--- src/rtl/imem_loader_if.sv ---
// rtl/imem_loader_if.sv - byte-stream, instruction-memory write and status signals of the boot loader
interface imem_loader_if #(
  parameter int ADDR_W = 10
);
  logic [7:0]        rx_data;
  logic              rx_valid;
  logic              rx_ready;
  logic              reload;
  logic              imem_we;
  logic [ADDR_W-1:0] imem_addr;
  logic [31:0]       imem_wdata;
  logic              core_reset;
  logic              load_done;
  logic [1:0]        err_code;
  logic [15:0]       words_loaded;

  modport slave (
    input  rx_data, rx_valid, reload,
    output rx_ready, imem_we, imem_addr, imem_wdata,
           core_reset, load_done, err_code, words_loaded
  );

  modport master (
    output rx_data, rx_valid, reload,
    input  rx_ready, imem_we, imem_addr, imem_wdata,
           core_reset, load_done, err_code, words_loaded
  );
endinterface

--- src/rtl/imem_loader.sv ---
// rtl/imem_loader.sv - boot loader: length-prefixed byte stream to big-endian imem words, XOR-verified
module imem_loader #(
  parameter int ADDR_W  = 10,
  parameter int TIMEOUT = 1000
) (
  input logic          clk,
  input logic          reset,
  imem_loader_if.slave io
);
  localparam int          TW    = $clog2(TIMEOUT + 1);
  localparam logic [16:0] DEPTH = 17'(1) << ADDR_W;

  typedef enum logic [2:0] {
    S_IDLE, S_LEN_LO, S_DATA, S_CHECK, S_DONE, S_ERROR
  } state_t;

  state_t            state_q;
  logic [15:0]       len_q;
  logic [7:0]        xor_q;
  logic [23:0]       asm_q;
  logic [1:0]        byte_cnt_q;
  logic [TW-1:0]     timer_q;
  logic              rx_ready_q;
  logic              imem_we_q;
  logic [ADDR_W-1:0] imem_addr_q;
  logic [31:0]       imem_wdata_q;
  logic              core_reset_q;
  logic              load_done_q;
  logic [1:0]        err_q;
  logic [15:0]       words_q;

  // reload wins over a byte offered in the same cycle
  logic        xfer;
  logic [15:0] len_n;
  logic [15:0] words_inc;
  assign xfer      = io.rx_valid && rx_ready_q && !io.reload;
  assign len_n     = {len_q[15:8], io.rx_data};
  assign words_inc = words_q + 16'd1;

  always_ff @(posedge clk or posedge reset) begin
    if (reset) begin
      state_q      <= S_IDLE;
      len_q        <= '0;
      xor_q        <= '0;
      asm_q        <= '0;
      byte_cnt_q   <= '0;
      timer_q      <= '0;
      rx_ready_q   <= 1'b1;
      imem_we_q    <= 1'b0;
      imem_addr_q  <= '0;
      imem_wdata_q <= '0;
      core_reset_q <= 1'b1;
      load_done_q  <= 1'b0;
      err_q        <= 2'b00;
      words_q      <= '0;
    end else begin
      imem_we_q <= 1'b0;
      if (io.reload) begin
        state_q      <= S_IDLE;
        xor_q        <= '0;
        asm_q        <= '0;
        byte_cnt_q   <= '0;
        timer_q      <= '0;
        rx_ready_q   <= 1'b1;
        imem_addr_q  <= '0;
        core_reset_q <= 1'b1;
        load_done_q  <= 1'b0;
        err_q        <= 2'b00;
        words_q      <= '0;
      end else if (xfer) begin
        timer_q <= '0;
        xor_q   <= xor_q ^ io.rx_data;
        case (state_q)
          S_IDLE: begin
            len_q   <= {io.rx_data, 8'h00};
            state_q <= S_LEN_LO;
          end
          S_LEN_LO: begin
            len_q <= len_n;
            if ({1'b0, len_n} > DEPTH) begin
              state_q    <= S_ERROR;
              err_q      <= 2'b01;
              rx_ready_q <= 1'b0;
            end else if (len_n == 16'd0) begin
              state_q <= S_CHECK;
            end else begin
              state_q <= S_DATA;
            end
          end
          S_DATA: begin
            asm_q      <= {asm_q[15:0], io.rx_data};
            byte_cnt_q <= byte_cnt_q + 2'd1;
            if (byte_cnt_q == 2'd3) begin
              imem_we_q    <= 1'b1;
              imem_addr_q  <= words_q[ADDR_W-1:0];
              imem_wdata_q <= {asm_q, io.rx_data};
              words_q      <= words_inc;
              if (words_inc == len_q) state_q <= S_CHECK;
            end
          end
          S_CHECK: begin
            rx_ready_q <= 1'b0;
            if (io.rx_data == xor_q) begin
              state_q      <= S_DONE;
              load_done_q  <= 1'b1;
              core_reset_q <= 1'b0;
            end else begin
              state_q <= S_ERROR;
              err_q   <= 2'b10;
            end
          end
          default: ;
        endcase
      end else if (state_q inside {S_LEN_LO, S_DATA, S_CHECK}) begin
        // idle cycles only count once a load has started
        if (timer_q == TW'(TIMEOUT - 1)) begin
          state_q    <= S_ERROR;
          err_q      <= 2'b11;
          rx_ready_q <= 1'b0;
        end else begin
          timer_q <= timer_q + 1'b1;
        end
      end
    end
  end

  assign io.rx_ready     = rx_ready_q;
  assign io.imem_we      = imem_we_q;
  assign io.imem_addr    = imem_addr_q;
  assign io.imem_wdata   = imem_wdata_q;
  assign io.core_reset   = core_reset_q;
  assign io.load_done    = load_done_q;
  assign io.err_code     = err_q;
  assign io.words_loaded = words_q;
endmodule

--- src/flat_wrapper.sv ---
// flat-port wrapper written by rule: the top's interface ports become plain ports
module imem_loader_flat 
#(
  parameter int ADDR_W  = 10,
  parameter int TIMEOUT = 1000
)
  (clk, reset, io_rx_data, io_rx_valid, io_reload, io_rx_ready, io_imem_we, io_imem_addr, io_imem_wdata, io_core_reset, io_load_done, io_err_code, io_words_loaded);
  imem_loader_if #(.ADDR_W(ADDR_W)) io_i ();
  input logic clk;
  input logic reset;
  input wire logic [$bits(io_i.rx_data)-1:0] io_rx_data;
  input wire logic [$bits(io_i.rx_valid)-1:0] io_rx_valid;
  input wire logic [$bits(io_i.reload)-1:0] io_reload;
  output wire logic [$bits(io_i.rx_ready)-1:0] io_rx_ready;
  output wire logic [$bits(io_i.imem_we)-1:0] io_imem_we;
  output wire logic [$bits(io_i.imem_addr)-1:0] io_imem_addr;
  output wire logic [$bits(io_i.imem_wdata)-1:0] io_imem_wdata;
  output wire logic [$bits(io_i.core_reset)-1:0] io_core_reset;
  output wire logic [$bits(io_i.load_done)-1:0] io_load_done;
  output wire logic [$bits(io_i.err_code)-1:0] io_err_code;
  output wire logic [$bits(io_i.words_loaded)-1:0] io_words_loaded;
  assign io_i.rx_data = io_rx_data;
  assign io_i.rx_valid = io_rx_valid;
  assign io_i.reload = io_reload;
  assign io_rx_ready = io_i.rx_ready;
  assign io_imem_we = io_i.imem_we;
  assign io_imem_addr = io_i.imem_addr;
  assign io_imem_wdata = io_i.imem_wdata;
  assign io_core_reset = io_i.core_reset;
  assign io_load_done = io_i.load_done;
  assign io_err_code = io_i.err_code;
  assign io_words_loaded = io_i.words_loaded;
  imem_loader #(.ADDR_W(ADDR_W), .TIMEOUT(TIMEOUT)) u_core (.clk(clk), .reset(reset), .io(io_i));
endmodule
--- config.mk ---
export PLATFORM = ihp-sg13g2
export DESIGN_NAME = imem_loader_flat
export DESIGN_NICKNAME = d
export VERILOG_FILES = /design/src/rtl/imem_loader_if.sv /design/src/rtl/imem_loader.sv /design/src/flat_wrapper.sv
export SDC_FILE = /design/constraint.sdc
export NUM_CORES = 1
export LEC_CHECK = 0
export ABC_AREA = 1
export BUFFER_PORTS_ARGS = -buffer_cell sg13g2_buf_2
export CAP_MARGIN = 20
export CELL_PAD_IN_SITES_DETAIL_PLACEMENT = 2
export CELL_PAD_IN_SITES_GLOBAL_PLACEMENT = 2
export CORE_MARGIN = 24
export CORE_UTILIZATION = 41
export DETAILED_ROUTE_END_ITERATION = 12
export PLACE_DENSITY_LB_ADDON = 0.08
export RECOVER_POWER = 100
export SLEW_MARGIN = 0
export SYNTH_ARGS = -nofsm -noshare
export SYNTH_HDL_FRONTEND = slang
export SYNTH_SLANG_ARGS = --single-unit
--- constraint.sdc ---
create_clock -name clk -period 7.6 [get_ports clk]
set_input_delay 0.76 -clock clk [delete_from_list [all_inputs] [get_ports clk]]
set_output_delay 0.76 -clock clk [all_outputs]
set_load 0.05 [all_outputs]
==> results of run 1 <==
==> registers in the layout, summed over array words and instances, names as in the netlist <==
name	count
u_core.io.core_reset	1
u_core.state_q	3
u_core.io.imem_addr	10
u_core.io.err_code	2
u_core.len_q	16
u_core.io.rx_ready	1
u_core.io.imem_we	1
u_core.asm_q	24
u_core.xor_q	8
u_core.byte_cnt_q	2
u_core.timer_q	10
u_core.io.imem_wdata	32
u_core.io.load_done	1
u_core.io.words_loaded	16
==> per-stage QoR <==
step	power (µW)	util	instance area, µm²	std cells	hold slack (ns)
after global routing	2040	0.509	12600	789	0.301
after floorplan	1080	-	10400	641	0.263
after CTS	1990	0.515	12700	789	0.286
after global placement	1110	0.454	11200	739	0.275
final	1980	0.509	12600	789	0.284
after detailed placement	1110	0.454	11200	739	0.281
==> cell usage after synthesis, types with 3 or more instances <==
| library cell | instances | area [µm²] |
|---|---|---|
| dfrbpq_1 | 127 | 6220 |
| nor2_1 | 38 | 276 |
| buf_1 | 19 | 138 |
| nand3_1 | 20 | 181 |
| nor3_1 | 12 | 109 |
| nor2b_1 | 3 | 27.2 |
| nand4_1 | 6 | 65.3 |
| nor3_2 | 4 | 65.3 |
| xor2_1 | 13 | 189 |
| nor4_1 | 4 | 43.5 |
| nand2_1 | 157 | 1140 |
| inv_1 | 86 | 468 |
| xnor2_1 | 10 | 145 |
| nand2_2 | 5 | 54.4 |
| a21oi_1 | 20 | 181 |
| o21ai_1 | 108 | 980 |
==> layout make-up <==
type | count | area, µm² | area share
clock inverters | 1 | 5.44 | 0.000433
multi-input cells | 405 | 3490 | 0.277
inverters | 86 | 468 | 0.0372
repair buffers | 121 | 896 | 0.0712
flip-flops and latches | 127 | 6220 | 0.495
clock buffers | 49 | 1500 | 0.120
==> cells by family after synthesis <==
group	after synthesis	synth area share
flops	127	0.597
compound gates	129	0.113
simple gates	252	0.191
buf+inv	109	0.0655
mux	1	0.00174
xor+xnor	23	0.0320
==> per-layer routing <==
layer	vias to the layer above	wire, µm	share of wire
Metal5	-	23	0.00099
Metal4	6	139	0.0060
Metal3	34	10300	0.44
Metal2	2175	12700	0.55
Metal1	2455	-	-
==> worst max path at each step <==
stage                         startpoint                        end  slack (ns)  cells past startpoint
6_report       u_core.io.words_loaded[0]          u_core.state_q[1]        4.85                     15
5_1_grt        u_core.io.words_loaded[0]          u_core.state_q[1]        4.55                     15
4_1_cts                      io_rx_valid  u_core.io.words_loaded[6]        5.10                     14
3_5_place_dp                 io_rx_valid  u_core.io.words_loaded[6]        4.69                     14
3_3_place_gp                 io_rx_valid  u_core.io.words_loaded[6]        4.88                     14
2_1_floorplan                      reset            u_core.asm_q[0]        4.46                      1
==> tightest hold or removal path, delay by kind of cell (launching register included) <==
family             cells  cell delay (ns)
DFF                    1             0.17
and+or+nand+nor        1             0.04
AOI/OAI and AO/OA      1             0.04
==> report_power, final <==
part / switching, µW / internal [µW]
Combinational: 70.7 / 39.2
Clock: 251 / 623
Sequential: 23.3 / 973
==> results by group, run 1 <==
Outcome
  – Status: finished, violations left
  – Failing checks: max-fanout violations

Synthesis
  – Syn_nets: approximately 650
  – Top_reg_cell synth: dfrbpq_1
  – Sequential area share after synthesis: 0.597
  – Syn Area/Cell: roughly 16 µm²
  – Synthesis-stage register bit count: roughly 130
  – Netlist Area Pre-Place: approximately 0.010 mm²
  – Mapped Cells: 641
  – Number of synthesis warnings: 1
  – Distinct cells, synth: 22

Critical path
  – Reg2Reg Depth: 15
  – Worst EP required: 7.85 ns
  – Buf+Inv Stages, Crit Path: 0
  – Critical path's top delay family: simple AND/OR/NAND/NOR gates
  – Critical path launch point type: register
  – WS Path Type: register to register
  – R2R Path Start: u_core.io.words_loaded[0]
  – Reg-to-reg endpoint: u_core.state_q[1]
  – Crit-path max FO: 7
  – Slowest stage delay, CP: about 0.43 ns
  – CP dominant cell by count: nand2_1
  – CP Cell Sequence: nand3_1, nor3_1, nand4_1, nor3_1, nand3_1, nor3_2, nand3_1, nand2_2, nand2_2, nand2_1, nand3_1, nand2_1, nand2_1, nand2_1, nand2_1
  – Worst R2R Setup Slack: slightly below 5 ns
  – CP Capture Type: register
  – CP Data Arrival Time: ~3.0 ns
  – Crit path max-delay cell type: nand4_1

Final layout
  – Nets: approximately 800
  – Area Growth Syn to Fin: 20.8%
  – Commonest cells after routing, fill and taps aside: nand2_1 (159), dfrbpq_1 (127), buf_1 (111), o21ai_1 (108), inv_1 (87)
  – Ant diodes: 0
  – Layout cell share with drive strength beyond 1: 0.0798
  – Commonest non-fill, non-tap cell in the layout: nand2_1
  – FILL cells: between 1500 and 2000

Min path
  – Cells on Worst Hold Path: 2
  – WHS Endpoint: u_core.io.imem_wdata[18]
  – Worst min-delay path category: register to register
  – Worst Hold Launch: u_core.io.imem_wdata[18]

Place
  – IO buf count: 75
  – Place WS: approximately 4.7 ns
  – GPL Wtd Cong: slightly below 0.5
  – Hpwl dp: around 17 mm

Timing
  – Minimum clock period: between 2 and 3 ns
  – Final WS setup: about 4.9 ns
  – Setup TNS: 0 ns
  – Final hold vios: 0
  – Clock Skews: ~0.008 ns
  – Max-fanout violation count: 1
  – Setup-failing EPs final: 0
  – Max-slew violations: 0
  – Period utilization: 0.361
  – Max frequency: roughly 360 MHz
  – RSZ-0062 raised after global routing: false
  – Rel. slew slack: 0.822
  – Worst slew pin tran: about 0.45 ns

Floorplan
  – Die Ht: approximately 210 µm
  – Initial core utilization: 0.422
  – I/O pin total: between 70 and 80
  – # rows: slightly above 40
  – Die Footprint: between 0.04 and 0.05 mm²
  – Tap Cells: 0
  – Core area: 0.0247 mm²
  – Die width: just over 200 µm

Clock tree
  – CTS resizes: 0
  – CTS buffer count: 49
  – Postcts setup bufs: 0
  – Clock-pin slew on the worst setup and hold paths: around 0.02 ns
  – Skew-Pair Late Insertion Delay: between 0.3 and 0.4 ns
  – CTS tree: built
  – Depth of the CTS H-tree: 5
  – Maximum clock path buffer count: 3
  – Clk sinks: between 100 and 150
  – Root Buffer: buf_8
  – CTS Hold Bufs: 0

Detailed routing
  – Final wirelength: 23.2 mm
  – Total number of vias: 4670
  – Vias per cell: 5.92
  – Post-route DRC: 0
  – Starting DRC count in detailed routing: between 200 and 300
  – ANT nets after route: 0
  – Routed wire per std cell: roughly 30 µm
  – Pre-Repair DR Iteration Count: 4

Power
  – VDD IR max: approximately 2.2 mV
  – Pwr/cell area: 157 mW/mm²
  – Leak: 0.813 µW

Global route
  – GR Util Metal4: 0.000930
  – Global-route wire length before repair: roughly 36 mm
  – Largest net degree at the start of global routing: 17
  – Metal3 Usage GRT: 0.119
  – GRT busiest layer: Metal2
  – Total congestion overflow: 0
  – Vias in the first global route: roughly 5300
  – Initial antenna violation count: 0
  – GRT Total Usage: 0.0747
  – Grt Metal2 use: 0.187

Job
  – Max cap viols: 0
Note: power is estimated with default switching activity, not from simulation.
==> inputs of run 2 (changes only) <==
Settings changed: CORE_UTILIZATION 41 to 38.
Clock period 7.6 ns to 2.77 ns, I/O delays scaled along.
==> results by group, run 2 (synthesis gave the netlist of run 1 again) <==
Outcome
  – Status: finished, violations left
  – Failing checks: max-fanout violations

Detailed routing
  – Starting DRC count in detailed routing: 203 (-28%)
  – ANT nets after route: 0 (unchanged)
  – Final wirelength: 23.4 mm (+0.78%)
  – Total number of vias: 4754 (+1.8%)
  – Pre-Repair DR Iteration Count: 4 (unchanged)
  – Vias per cell: 5.99 (+1.2%)
  – Routed wire per std cell: 29.4 µm (+0.15%)
  – Post-route DRC: 0 (unchanged)

Final layout
  – Fin cells: 794 (+0.63%)
  – Commonest cells after routing, fill and taps aside: nand2_1 (159), dfrbpq_1 (127), buf_1 (115), o21ai_1 (108), inv_1 (87)
  – Nets: 807 (+0.62%)
  – Max FFs per register: 32 (unchanged)
  – Area Growth Syn to Fin: 21.3%
  – Ant diodes: 0 (unchanged)
  – FILL cells: 1755 (+12%)
  – Commonest non-fill, non-tap cell in the layout: nand2_1
  – Layout cell share with drive strength beyond 1: 0.0831 (+0.00328)

Place
  – Dpl cells: 744 (+0.68%)
  – Hpwl dp: 17.6 mm (+0.65%)
  – Place WS: 0.474 ns (-4.22 ns)
  – GPL Wtd Cong: 0.503 (+4.2%)
  – IO buf count: 75 (unchanged)

Clock tree
  – CTS resizes: 0 (unchanged)
  – Depth of the CTS H-tree: 5 (unchanged)
  – Clk sinks: 127 (unchanged)
  – Clock-pin slew on the worst setup and hold paths: 0.02 ns (about the same)
  – CTS Hold Bufs: 0 (unchanged)
  – Postcts setup bufs: 0 (unchanged)
  – Maximum clock path buffer count: 3 (unchanged)
  – CTS buffer count: 49 (unchanged)
  – Root Buffer: buf_8
  – Skew-Pair Late Insertion Delay: 0.38 ns (about the same)
  – CTS tree: built

Critical path
  – Critical path's top delay family: simple AND/OR/NAND/NOR gates
  – Count of cell instances traversed by the critical path: 15 (unchanged)
  – Crit-path max FO: 7 (unchanged)
  – Reg2Reg Depth: 15 (unchanged)
  – Reg-to-reg endpoint: u_core.state_q[1]
  – Slowest stage delay, CP: 0.30 ns (-0.13 ns)
  – CP Cell Sequence: nand3_1, nor3_2, nand4_1, nor3_2, nand3_1, nand2_1, nand3_1, nand2_1, nand3_1, nor2b_1, nand3_1, nand2_1, nand2_2, nand2_1, nand2_1
  – Worst EP required: 3.01 ns (-4.84 ns)
  – Buf+Inv Stages, Crit Path: 0 (unchanged)
  – CP Capture Point: u_core.state_q[1]
  – CP Capture Type: register
  – CP Data Arrival Time: 2.59 ns (-0.41 ns)
  – WS Path Type: register to register
  – Worst setup path startpoint: u_core.io.words_loaded[0]
  – R2R Path Start: u_core.io.words_loaded[0]
  – Worst R2R Setup Slack: 0.42 ns (-4.43 ns)
  – Crit path max-delay cell type: nand4_1
  – Critical path launch point type: register

Floorplan
  – Die width: 214 µm (+3.0%)
  – Die Footprint: 0.0456 mm² (+6.0%)
  – Die Ht: 214 µm (+3.0%)
  – # rows: 43 (+4.9%)
  – Core area: 0.0268 mm² (+8.7%)
  – I/O pin total: 76 (unchanged)
  – Tap Cells: 0 (unchanged)
  – Initial core utilization: 0.388 (-0.0337)

Timing
  – Max-slew violations: 0 (unchanged)
  – Minimum clock period: 2.35 ns (-0.401 ns)
  – Final hold slack: 0.121 ns (-0.163 ns)
  – Setup TNS: 0 ns (unchanged)
  – Max frequency: 426 MHz (+17%)
  – RSZ-0062 raised after global routing: false
  – Period utilization: 0.847 (+0.485)
  – Setup-failing EPs final: 0 (unchanged)
  – Worst slew pin tran: 0.418 ns (-0.0283 ns)
  – Final hold vios: 0 (unchanged)
  – Final WS setup: 0.424 ns (-4.43 ns)
  – Rel. slew slack: 0.833 (+0.0113)
  – Max-fanout violation count: 1 (unchanged)
  – Clock Skews: 0.0225 ns (+0.0146 ns)

Global route
  – Initial antenna violation count: 0 (unchanged)
  – Vias in the first global route: 5351 (+1.5%)
  – Total congestion overflow: 0 (unchanged)
  – GRT Total Usage: 0.0714 (-0.00335)
  – Global-route wire length before repair: 37.2 mm (+2.1%)
  – Largest net degree at the start of global routing: 17 (unchanged)

Power
  – VDD IR max: 4.46 mV (+110%)
  – Psw: 951 µW (+180%)
  – Sw Ratio: 0.175 (+0.000655)
  – Sequential share of power: 0.503 (about the same)
  – Pwr/cell area: 430 mW/mm² (+170%)
  – Clock network power share: 0.440 (-0.002)
  – Pint: 4490 µW (+170%)
  – Combinational share of power: 0.056 (about the same)
  – Leak: 0.935 µW (+15%)

Min path
  – Worst min-delay path category: primary input to register

Job
  – Max cap viols: 0 (unchanged)
run 2: cell count changes in the layout (fill, tap and decap cells not counted):
| cell | change |
|---|---|
| nor3_2 | +2 |
| nor3_1 | -2 |
| buf_1 | +4 |
| buf_2 | +1 |
run 2: worst min-delay path by stage:
stage,start,endpoint,slack [ns],cells after the start
4_1_cts,io_reload,u_core.io.core_reset,0.11,2
6_report,io_reload,u_core.io.core_reset,0.12,2
5_1_grt,io_reload,u_core.io.core_reset,0.08,2
2_1_floorplan,u_core.timer_q[9],u_core.timer_q[9],0.26,1
3_3_place_gp,u_core.asm_q[15],u_core.asm_q[23],0.27,2
3_5_place_dp,u_core.asm_q[10],u_core.asm_q[18],0.28,2
run 2: power groups by stage:
stage                     registers (µW)  logic [µW]  clock network, µW
after floorplan                     2750         206                  0
after global placement              2750         293                  0
after detailed placement            2760         308                  0
after CTS                           2740         312               2430
after global routing                2750         343               2530
final                               2740         307               2390
run 2: layer usage:
| layer | track usage | vias to the layer above | wire length, µm |
|---|---|---|---|
| Metal4 | 0.000587 | 0 | 121 |
| Metal2 | 0.178 | 2250 | 12900 |
| Metal1 | - | 2480 | - |
| Metal3 | 0.114 | 24 | 10300 |
| Metal5 | 0 | - | 0 |
run 2: cell type report:
class / count / area [µm²] / share of cell area
multi-input cells: 405 / 3500 / 0.277
clock buffers: 49 / 1500 / 0.119
repair buffers: 126 / 934 / 0.0740
inverters: 86 / 468 / 0.0371
clock inverters: 1 / 5.44 / 0.000431
flip-flops and latches: 127 / 6220 / 0.492
run 2: worst register-to-register path, stage delays in order, from the launching register on:
cell      delay (ns)
dfrbpq_1        0.26
nand3_1         0.22
nor3_2          0.14
nand4_1         0.30
nor3_2          0.23
nand3_1         0.21
nand2_1         0.11
nand3_1         0.12
nand2_1         0.08
nand3_1         0.10
nor2b_1         0.08
nand3_1         0.09
nand2_1         0.10
nand2_2         0.08
nand2_1         0.06
nand2_1         0.05
run 2: metrics by stage:
| step | total power (µW) | utilization | cell area, µm² |
|---|---|---|---|
| global route | 5620 | 0.471 | 12600 |
| floorplan | 2960 | - | 10400 |
| global placement | 3050 | 0.420 | 11300 |
| detailed placement | 3070 | 0.420 | 11300 |
| finish | 5440 | 0.471 | 12600 |
| CTS | 5480 | 0.476 | 12800 |
==> inputs of run 3 (changes only) <==
Clock period 2.77 ns to 2.3 ns, I/O delays scaled along.
==> results by group, run 3 (synthesis gave the netlist of run 1 again) <==
Outcome
  – Status: finished, violations left
  – Failing checks: max-fanout violations

Detailed routing
  – Pre-Repair DR Iteration Count: 6 (+2)
  – Routed wire per std cell: 29.3 µm (-0.53%)
  – ANT nets after route: 0 (unchanged)
  – Total number of vias: 4765 (+0.23%)
  – Starting DRC count in detailed routing: 184 (-9.4%)
  – Vias per cell: 5.88 (-1.9%)
  – Metal3 routed WL: 10.6 mm (+3.1%)
  – Post-route DRC: 0 (unchanged)
  – Routed Metal2 length: 13.1 mm (+0.97%)
  – Final wirelength: 23.7 mm (+1.6%)
  – Metal4 Routed Length: 52 µm (-57%)

Clock tree
  – Clk sinks: 127 (unchanged)
  – CTS tree: built
  – CTS Hold Bufs: 0 (unchanged)
  – CTS buffer count: 49 (unchanged)
  – Skew-Pair Late Insertion Delay: 0.37 ns (about the same)
  – Clock-pin slew on the worst setup and hold paths: 0.02 ns (about the same)
  – Maximum clock path buffer count: 3 (unchanged)
  – Root Buffer: buf_8
  – Depth of the CTS H-tree: 5 (unchanged)

Min path
  – Worst min-delay path category: primary input to register

Floorplan
  – Die Ht: 214 µm (unchanged)
  – Core area: 0.0268 mm² (unchanged)
  – Tap Cells: 0 (unchanged)
  – # rows: 43 (unchanged)
  – Die Footprint: 0.0456 mm² (unchanged)
  – Die width: 214 µm (unchanged)
  – I/O pin total: 76 (unchanged)
  – Initial core utilization: 0.388 (unchanged)

Timing
  – Final hold vios: 0 (unchanged)
  – Max frequency: 453 MHz (+6.1%)
  – Worst slew pin tran: 0.276 ns (-0.142 ns)
  – Max-slew violations: 0 (unchanged)
  – Setup-failing EPs final: 0 (unchanged)
  – Max-fanout violation count: 1 (unchanged)
  – Final hold slack: 0.0830 ns (-0.0384 ns)
  – Period utilization: 0.961 (+0.114)
  – Rel. slew slack: 0.890 (+0.0565)
  – Final WS setup: 0.0901 ns (-0.334 ns)
  – Minimum clock period: 2.21 ns (-0.136 ns)
  – Clock Skews: 0.00941 ns (-0.0131 ns)

Global route
  – Largest net degree at the start of global routing: 17 (unchanged)
  – GRT Total Usage: 0.0714 (about the same)
  – Initial antenna violation count: 0 (unchanged)
  – Global-route wire length before repair: 37.3 mm (+0.14%)
  – Vias in the first global route: 5328 (-0.43%)
  – Total congestion overflow: 0 (unchanged)

Critical path
  – Crit-path max FO: 7 (unchanged)
  – Worst EP required: 2.54 ns (-0.47 ns)
  – WS Path Type: register to register
  – Critical path launch point type: register
  – CP Data Arrival Time: 2.45 ns (-0.14 ns)
  – CP Capture Type: register

Power
  – VDD IR max: 7.66 mV (+72%)
  – Leak: 0.927 µW (-0.88%)
  – Tot Pwr: 6550 µW (+20%)
  – Pwr/cell area: 513 mW/mm² (+19%)

Place
  – Hpwl dp: 17.9 mm (+1.6%)
  – Dpl cells: 751 (+0.94%)
  – Place WS: 0.0921 ns (-0.382 ns)
  – IO buf count: 75 (unchanged)
  – GPL Wtd Cong: 0.508 (+0.97%)

Final layout
  – Ant diodes: 0 (unchanged)
  – Area Growth Syn to Fin: 22.7%
  – Commonest non-fill, non-tap cell in the layout: nand2_1
  – Layout cell share with drive strength beyond 1: 0.0900 (+0.00689)
  – Fin cells: 811 (+2.1%)
  – Commonest cells after routing, fill and taps aside: nand2_1 (157), buf_1 (130), dfrbpq_1 (125), o21ai_1 (108), inv_1 (87)
  – Fin util: 0.476 (+0.00541)
  – Nets: 824 (+2.1%)
  – Max FFs per register: 32 (unchanged)

Job
  – Max cap viols: 0 (unchanged)
## run 3: final timing paths
kind                                           startpoint                  endpoint  slack (ns)  depth (start not counted)
max in group asynchronous                           reset   u_core.io.imem_wdata[0]        1.33                          5
min in group asynchronous                           reset  u_core.io.imem_wdata[10]        0.15                          2
worst max register to register  u_core.io.words_loaded[0]         u_core.state_q[0]        0.09                         17
worst min-delay path                        io_rx_data[0]           u_core.asm_q[0]        0.08                          3
worst min register to register           u_core.asm_q[13]          u_core.asm_q[21]        0.28                          2
worst max-delay path            u_core.io.words_loaded[0]         u_core.state_q[0]        0.09                         17
## run 3: through the flow
step | cell area [µm²] | TNS, ns
floorplan | 10400 | 0
global placement | 11300 | 0
detailed placement | 11300 | 0
CTS | 12800 | 0
global route | 12800 | -0.170
finish | 12800 | 0
## run 3: where the power goes
part	internal, µW	switching, µW	total [µW]
combinational	131	237	368
sequential	3210	86.4	3300
clock	2060	824	2880
total	5400	1150	6550
## run 3: final cells by class
| type | instances | area, µm² |
|---|---|---|
| clock inverter | 1 | 5.44 |
| clock buffer | 49 | 1500 |
| inverter | 86 | 468 |
| timing repair buffer | 143 | 1060 |
| sequential | 127 | 6230 |
| multi-input combinational | 405 | 3510 |
| fill | 1755 | 14100 |
## run 3: timing repair
action,CTS,global route
setup buffers,0,10
hold endpoints to repair,0,0
endpoints found under the setup margin,0,3
gates resized for setup,0,2
## run 3: layer usage
layer	global-route usage	up-vias	share of wire
Metal5	0	-	0
Metal4	0	0	0.0022
Metal3	0.114	11	0.45
Metal2	0.178	2249	0.55
Metal1	-	2505	-
## run 3: worst max-delay path, stage by stage, from the launching register on
cell,delay [ns]
dfrbpq_2,0.23
nand3_1,0.18
nor3_2,0.16
nand4_1,0.14
buf_2,0.13
nor3_2,0.15
nand3_1,0.20
buf_1,0.11
nor2_1,0.07
nand2_1,0.06
nand2_1,0.07
xnor2_1,0.10
nor2b_1,0.12
nand3_1,0.13
nand2_2,0.07
nand2_2,0.06
nand2_1,0.07
nand2_1,0.06
